--- src/rtl/spike_count_decoder.sv ---
// spike_count_decoder
//
// Classification end of a spiking network. After a start request it counts
// spikes on every neuron line for a fixed window of WINDOW cycles, then walks
// the per-neuron counts one per cycle to find the winner (argmax, ties go to
// the lowest index) and holds class index / spike count on a valid/ready
// output until the consumer accepts it.
//
// Optional feature: define SPIKE_DECODER_TIE_FLAG_EN to add the 'tie' output.
// It flags that another neuron reached the same non-zero winning count.
//
// Flow: IDLE -> COUNT (WINDOW cycles) -> SCAN (NUM_INPUTS cycles) -> HOLD.
// The result registers keep their last values after acceptance, so the last
// classification remains readable while the block is idle.

module spike_count_decoder #(
  parameter int NUM_INPUTS  = 4,
  parameter int WINDOW      = 100,
  parameter int COUNT_WIDTH = 16,
  parameter int CLASS_WIDTH = 2
) (
  input  logic                   clk,
  input  logic                   rst,
  input  logic                   start,
  input  logic [NUM_INPUTS-1:0]  spike_in,
  output logic                   busy,
  output logic                   result_valid,
  input  logic                   result_ready,
  output logic [CLASS_WIDTH-1:0] class_out,
  output logic [COUNT_WIDTH-1:0] max_count,
  output logic                   no_spike
`ifdef SPIKE_DECODER_TIE_FLAG_EN
  ,
  output logic                   tie
`endif
);

  // Window counter only needs to reach WINDOW-1; keep at least one bit.
  localparam int WIN_W = (WINDOW > 1) ? $clog2(WINDOW) : 1;

  typedef enum logic [1:0] {
    S_IDLE  = 2'd0,
    S_COUNT = 2'd1,
    S_SCAN  = 2'd2,
    S_HOLD  = 2'd3
  } state_t;

  state_t                   state_q, state_d;

  // Control strobes decoded from the state machine.
  logic                     clr_en;
  logic                     cnt_en;
  logic                     scan_en;
  logic                     load_en;
  logic                     win_last;
  logic                     scan_last;

  logic [WIN_W-1:0]         win_q;
  logic [COUNT_WIDTH-1:0]   cnt_q [NUM_INPUTS];

  // Running argmax state while scanning.
  logic [CLASS_WIDTH-1:0]   scan_idx_q;
  logic [COUNT_WIDTH-1:0]   cur_cnt;
  logic [COUNT_WIDTH-1:0]   best_cnt_q, best_cnt_d;
  logic [CLASS_WIDTH-1:0]   best_idx_q, best_idx_d;

  // Presented result.
  logic [CLASS_WIDTH-1:0]   class_q;
  logic [COUNT_WIDTH-1:0]   max_q;
  logic                     no_spike_q;

`ifdef SPIKE_DECODER_TIE_FLAG_EN
  logic                     tie_scan_q, tie_scan_d;
  logic                     tie_q;
`endif

  // Counters stick at all-ones instead of wrapping so a hot neuron never
  // appears to have fired fewer times than a quieter one.
  function automatic logic [COUNT_WIDTH-1:0] sat_inc(
    input logic [COUNT_WIDTH-1:0] c,
    input logic                   hit
  );
    if (hit && (c != {COUNT_WIDTH{1'b1}})) begin
      return c + COUNT_WIDTH'(1);
    end
    return c;
  endfunction

  assign win_last  = (win_q == WIN_W'(WINDOW - 1));
  assign scan_last = (scan_idx_q == CLASS_WIDTH'(NUM_INPUTS - 1));

  // State register.
  always_ff @(posedge clk) begin
    if (rst) begin
      state_q <= S_IDLE;
    end else begin
      state_q <= state_d;
    end
  end

  // Next-state logic and per-state control strobes.
  always_comb begin
    state_d      = state_q;
    clr_en       = 1'b0;
    cnt_en       = 1'b0;
    scan_en      = 1'b0;
    load_en      = 1'b0;
    busy         = 1'b1;
    result_valid = 1'b0;
    unique case (state_q)
      S_IDLE: begin
        busy = 1'b0;
        if (start) begin
          clr_en  = 1'b1;
          state_d = S_COUNT;
        end
      end
      S_COUNT: begin
        cnt_en = 1'b1;
        if (win_last) begin
          state_d = S_SCAN;
        end
      end
      S_SCAN: begin
        scan_en = 1'b1;
        if (scan_last) begin
          load_en = 1'b1;
          state_d = S_HOLD;
        end
      end
      S_HOLD: begin
        result_valid = 1'b1;
        if (result_ready) begin
          state_d = S_IDLE;
        end
      end
      default: begin
        state_d = S_IDLE;
      end
    endcase
  end

  // Window length counter: counts COUNT cycles from zero.
  always_ff @(posedge clk) begin
    if (rst || clr_en) begin
      win_q <= '0;
    end else if (cnt_en) begin
      win_q <= win_q + WIN_W'(1);
    end
  end

  // Per-neuron saturating spike counters; spikes only land during COUNT.
  always_ff @(posedge clk) begin
    for (int i = 0; i < NUM_INPUTS; i++) begin
      if (rst || clr_en) begin
        cnt_q[i] <= '0;
      end else if (cnt_en) begin
        cnt_q[i] <= sat_inc(cnt_q[i], spike_in[i]);
      end
    end
  end

  // One argmax step: select the count under the scan pointer and compare
  // strictly against the best so far, so earlier indices win ties.
  always_comb begin
    cur_cnt = '0;
    for (int i = 0; i < NUM_INPUTS; i++) begin
      if (scan_idx_q == CLASS_WIDTH'(i)) begin
        cur_cnt = cnt_q[i];
      end
    end
    best_cnt_d = best_cnt_q;
    best_idx_d = best_idx_q;
`ifdef SPIKE_DECODER_TIE_FLAG_EN
    tie_scan_d = tie_scan_q;
`endif
    if (cur_cnt > best_cnt_q) begin
      best_cnt_d = cur_cnt;
      best_idx_d = scan_idx_q;
`ifdef SPIKE_DECODER_TIE_FLAG_EN
      tie_scan_d = 1'b0;
`endif
    end
`ifdef SPIKE_DECODER_TIE_FLAG_EN
    else if ((cur_cnt == best_cnt_q) && (best_cnt_q != '0)) begin
      tie_scan_d = 1'b1;
    end
`endif
  end

  // Scan pointer and running best; cleared on a new start so the search
  // begins from index 0 with count 0.
  always_ff @(posedge clk) begin
    if (rst || clr_en) begin
      scan_idx_q <= '0;
      best_cnt_q <= '0;
      best_idx_q <= '0;
`ifdef SPIKE_DECODER_TIE_FLAG_EN
      tie_scan_q <= 1'b0;
`endif
    end else if (scan_en) begin
      best_cnt_q <= best_cnt_d;
      best_idx_q <= best_idx_d;
`ifdef SPIKE_DECODER_TIE_FLAG_EN
      tie_scan_q <= tie_scan_d;
`endif
      if (!scan_last) begin
        scan_idx_q <= scan_idx_q + CLASS_WIDTH'(1);
      end
    end
  end

  // Result registers: loaded with the final comparison as HOLD is entered,
  // then left untouched until the next completed scan or a reset.
  always_ff @(posedge clk) begin
    if (rst) begin
      class_q    <= '0;
      max_q      <= '0;
      no_spike_q <= 1'b0;
`ifdef SPIKE_DECODER_TIE_FLAG_EN
      tie_q      <= 1'b0;
`endif
    end else if (load_en) begin
      class_q    <= best_idx_d;
      max_q      <= best_cnt_d;
      no_spike_q <= (best_cnt_d == '0);
`ifdef SPIKE_DECODER_TIE_FLAG_EN
      tie_q      <= tie_scan_d;
`endif
    end
  end

  assign class_out = class_q;
  assign max_count = max_q;
  assign no_spike  = no_spike_q;
`ifdef SPIKE_DECODER_TIE_FLAG_EN
  assign tie       = tie_q;
`endif

endmodule

--- config.mk ---
export PLATFORM = asap7
export DESIGN_NAME = spike_count_decoder
export DESIGN_NICKNAME = d
export VERILOG_FILES = /design/src/rtl/spike_count_decoder.sv
export SDC_FILE = /design/constraint.sdc
export NUM_CORES = 1
export LEC_CHECK = 0
export BUFFER_PORTS_ARGS = -buffer_cell BUFx4_ASAP7_75t_R
export CORE_MARGIN = 2
export CORE_UTILIZATION = 30
export CORNER = TC
export DETAILED_ROUTE_END_ITERATION = 10
export GPL_TIMING_DRIVEN = 0
export SLEW_MARGIN = 20
export SYNTH_ARGS = -nofsm -noshare
export SYNTH_HDL_FRONTEND = slang
export SYNTH_SLANG_ARGS = --single-unit
--- constraint.sdc ---
# times in ps, capacitances in fF
create_clock -name clk -period 640 [get_ports clk]
set_input_delay 128 -clock clk [delete_from_list [all_inputs] [get_ports clk]]
set_output_delay 128 -clock clk [all_outputs]
set_load 2 [all_outputs]
==> impl_metrics.toml <==
[run_status]
status = "complete, no violations"

[timing]
setup_viol = 0
fin_crit_ps = 512
fmax_mhz = 1950
slew_viol_final = 0
rsz0062_at_grt = "false"
setup_tns_ps = 0
hold_viol_final = 0
clock_skew_ps = 5.72
maxSlewHeadroom = 0.800
timing.hold.ws_ps = 55.7
tightestPinTransition_ps = 64.0
finalCritPeriodShare = 0.799

[cells_and_area]
final_cell_mix = "DFFHQNx1 (112), NAND2x1 (74), INVx1 (69)"
area_delta_synth_final_pct = 9.47
nets = 774
final_core_util = 0.337
drive_above_1_share = 0.349
final_common_cell = "DFFHQNx1"
diodes = 0

[global_routing]
grt_pass1_wl_mm = 3.13
grt_pass1_vias = 5903
grt_usage = 0.0529
gr-total-overflow = 0
grt_start_max_net_pins = 17

[routing]
drt-pass1-iter-count = 4
drt-total-wl_mm = 2.03
num_vias = 6659
drc = 0
viasPerCell = 7.43
ant_nets = 0
wl_per_cell_um = 2.27
drt-initial-drc-count = 159

[yosys]
synth_cells = 728
ys_ff_latch = 112
ys.flop_type = "DFFHQNx1"
ys_async_sr_fraction = 0
ys_seq_area_frac = 0.359
yosys_warnings = 1
syn-cell-area_um2 = 90.9
syn_area_per_cell_um2 = 0.125
syn_nets = 736
yosysUniqueCellTypes = 34

[critical_path]
r2r_start = "scan_idx_q[0]"
crit_path_start_kind = "flip-flop"
ff2ff_path_depth = 13
worstReg2RegEnd = "max_count[3]"
critical_path.max_stage_delay_ps = 52
slowest_stage = "DFFHQNx1"
critical_path_class = "flip-flop to flip-flop"
r2r_slack_ps = 128
critPathCaptureType = "flip-flop"
arrival_ps = 569
crit_fanout = 10
required_ps = 698
crit_chain = "BUFx2 > BUFx3 > INVx2 > AOI21x1 > AO21x1 > XOR2x2 > AND5x1 > AND4x1 > AO31x2 > BUFx3 > BUFx2 > OR3x1 > AND3x1"

[clock_network]
clock_sinks = 112
path_clk_slew_ps = 31
cts_buffers = 9
cts_buffer_depth = 2
cts_resized = 0
cts_hold_buffers = 0
clock-root-buffer = "BUFx4"
cts_htree_levels = 3
cts_tree = "built"
postCtsSetupRepairBufs = 0
clk_latency_ps = 70

[die]
dieWidth_um = 21.4
fp.coreArea_um2 = 295
pin_count = 29
die_area_um2 = 458
die_h_um = 21.4
initial_core_util = 0.308
row_count = 63

[worst_hold_path]
holdCritStartpoint = "cnt_q[3][6]"
hold_end = "cnt_q[3][6]"
worstHoldPathCells = 1
min_path_type = "flip-flop to flip-flop"

[power]
netSwitchingFraction = 0.250
ir_drop_mv = 1.46
p_leak_uw = 0.101
switchingPower_uw = 102
clkPwrFrac = 0.326
totalPowerFinal_uw = 405
power.density_nw_per_um2 = 4080
intPower_uw = 304
power_frac_comb = 0.124
seq_power_share = 0.550

[place]
gp_congestion = 0.551
port_buffers = 27
place_hpwl_mm = 1.53

[flow_run]
max-cap-violations = 0
## worst max path at each step
stage             startpoint            to  cells after the start
3_3_place_gp             rst  cnt_q[0][13]                     12
2_1_floorplan            rst  cnt_q[0][13]                     12
6_report       scan_idx_q[0]  max_count[3]                     13
5_1_grt        scan_idx_q[0]  max_count[3]                     13
3_5_place_dp             rst  cnt_q[0][13]                     12
4_1_cts        scan_idx_q[0]  max_count[3]                     13
## critical path, delay by kind of cell (launching register included)
family,cells,cell delay [ps]
buf+inv,5,182
simple gates,4,122
compound gates,3,95
flops,1,52
xor+xnor,1,42
## layout make-up
cell class / count / area [µm²]
multi-input cells: 506 / 52.2
plain buffers: 40 / 2.96
clock buffers: 15 / 2.17
inverters: 70 / 3.08
repair buffers: 27 / 2.76
flip-flops and latches: 112 / 32.7
fillers: 1435 / 195
well taps: 126 / 3.67
## metrics by stage
stage	cell area [µm²]	setup slack (ps)	std cells
3_5_place_dp	97.3	82.2	881
6_report	99.5	128	896
2_1_floorplan	90.9	125	728
3_3_place_gp	97.3	84.6	881
5_1_grt	99.5	113	896
4_1_cts	99.5	131	896
## logic make-up after synthesis
| logic type | count (synthesis) | share of synthesized area |
|---|---|---|
| xor gates and xnor gates | 17 | 0.0300 |
| buffers and inverters | 110 | 0.0664 |
| adders and majority gates | 3 | 0.00433 |
| and+or+nand+nor | 260 | 0.261 |
| DFF | 112 | 0.359 |
| AOI/OAI and AO/OA | 226 | 0.279 |
## layer usage
layer | wire length, µm | global-route usage
M7 | 0 | 0
M6 | 0 | 0
M5 | 38 | 0.0110
M4 | 117 | 0.0115
M3 | 969 | 0.105
M2 | 909 | 0.128
## power groups by stage
| stage | Combinational [µW] | Sequential (µW) | Clock (µW) |
|---|---|---|---|
| floorplan | 42.9 | 231 | 0 |
| global placement | 50.1 | 232 | 0 |
| detailed placement | 50.2 | 232 | 0 |
| CTS | 50.4 | 223 | 134 |
| global route | 52.9 | 224 | 140 |
| finish | 50.4 | 223 | 132 |
## state kept, by name, summed over array words and instances (netlist names)
signal and count:
cnt_q 64, best_cnt_q 16, max_count 16, win_q 7, best_idx_q 2, class_out 2
scan_idx_q 2, state_q 2, no_spike 1
## cell usage after synthesis, drive strengths merged, types with 14 or more instances
cell    instances  area [µm²]
AND2           32        2.80
OA21           41        4.18
INV            70        3.08
BUF            40        2.96
DFFHQN        112        32.7
NOR2           15        1.31
OR3            43        3.78
OAI21          36        4.20
AND3           31        2.71
AOI21          14        1.63
NAND2          74        6.47
OA211          60        7.00
OR2            30        2.62
OR4            14        1.43
AO21           50        4.37
No activity file was read; power rests on OpenSTA's default activity.
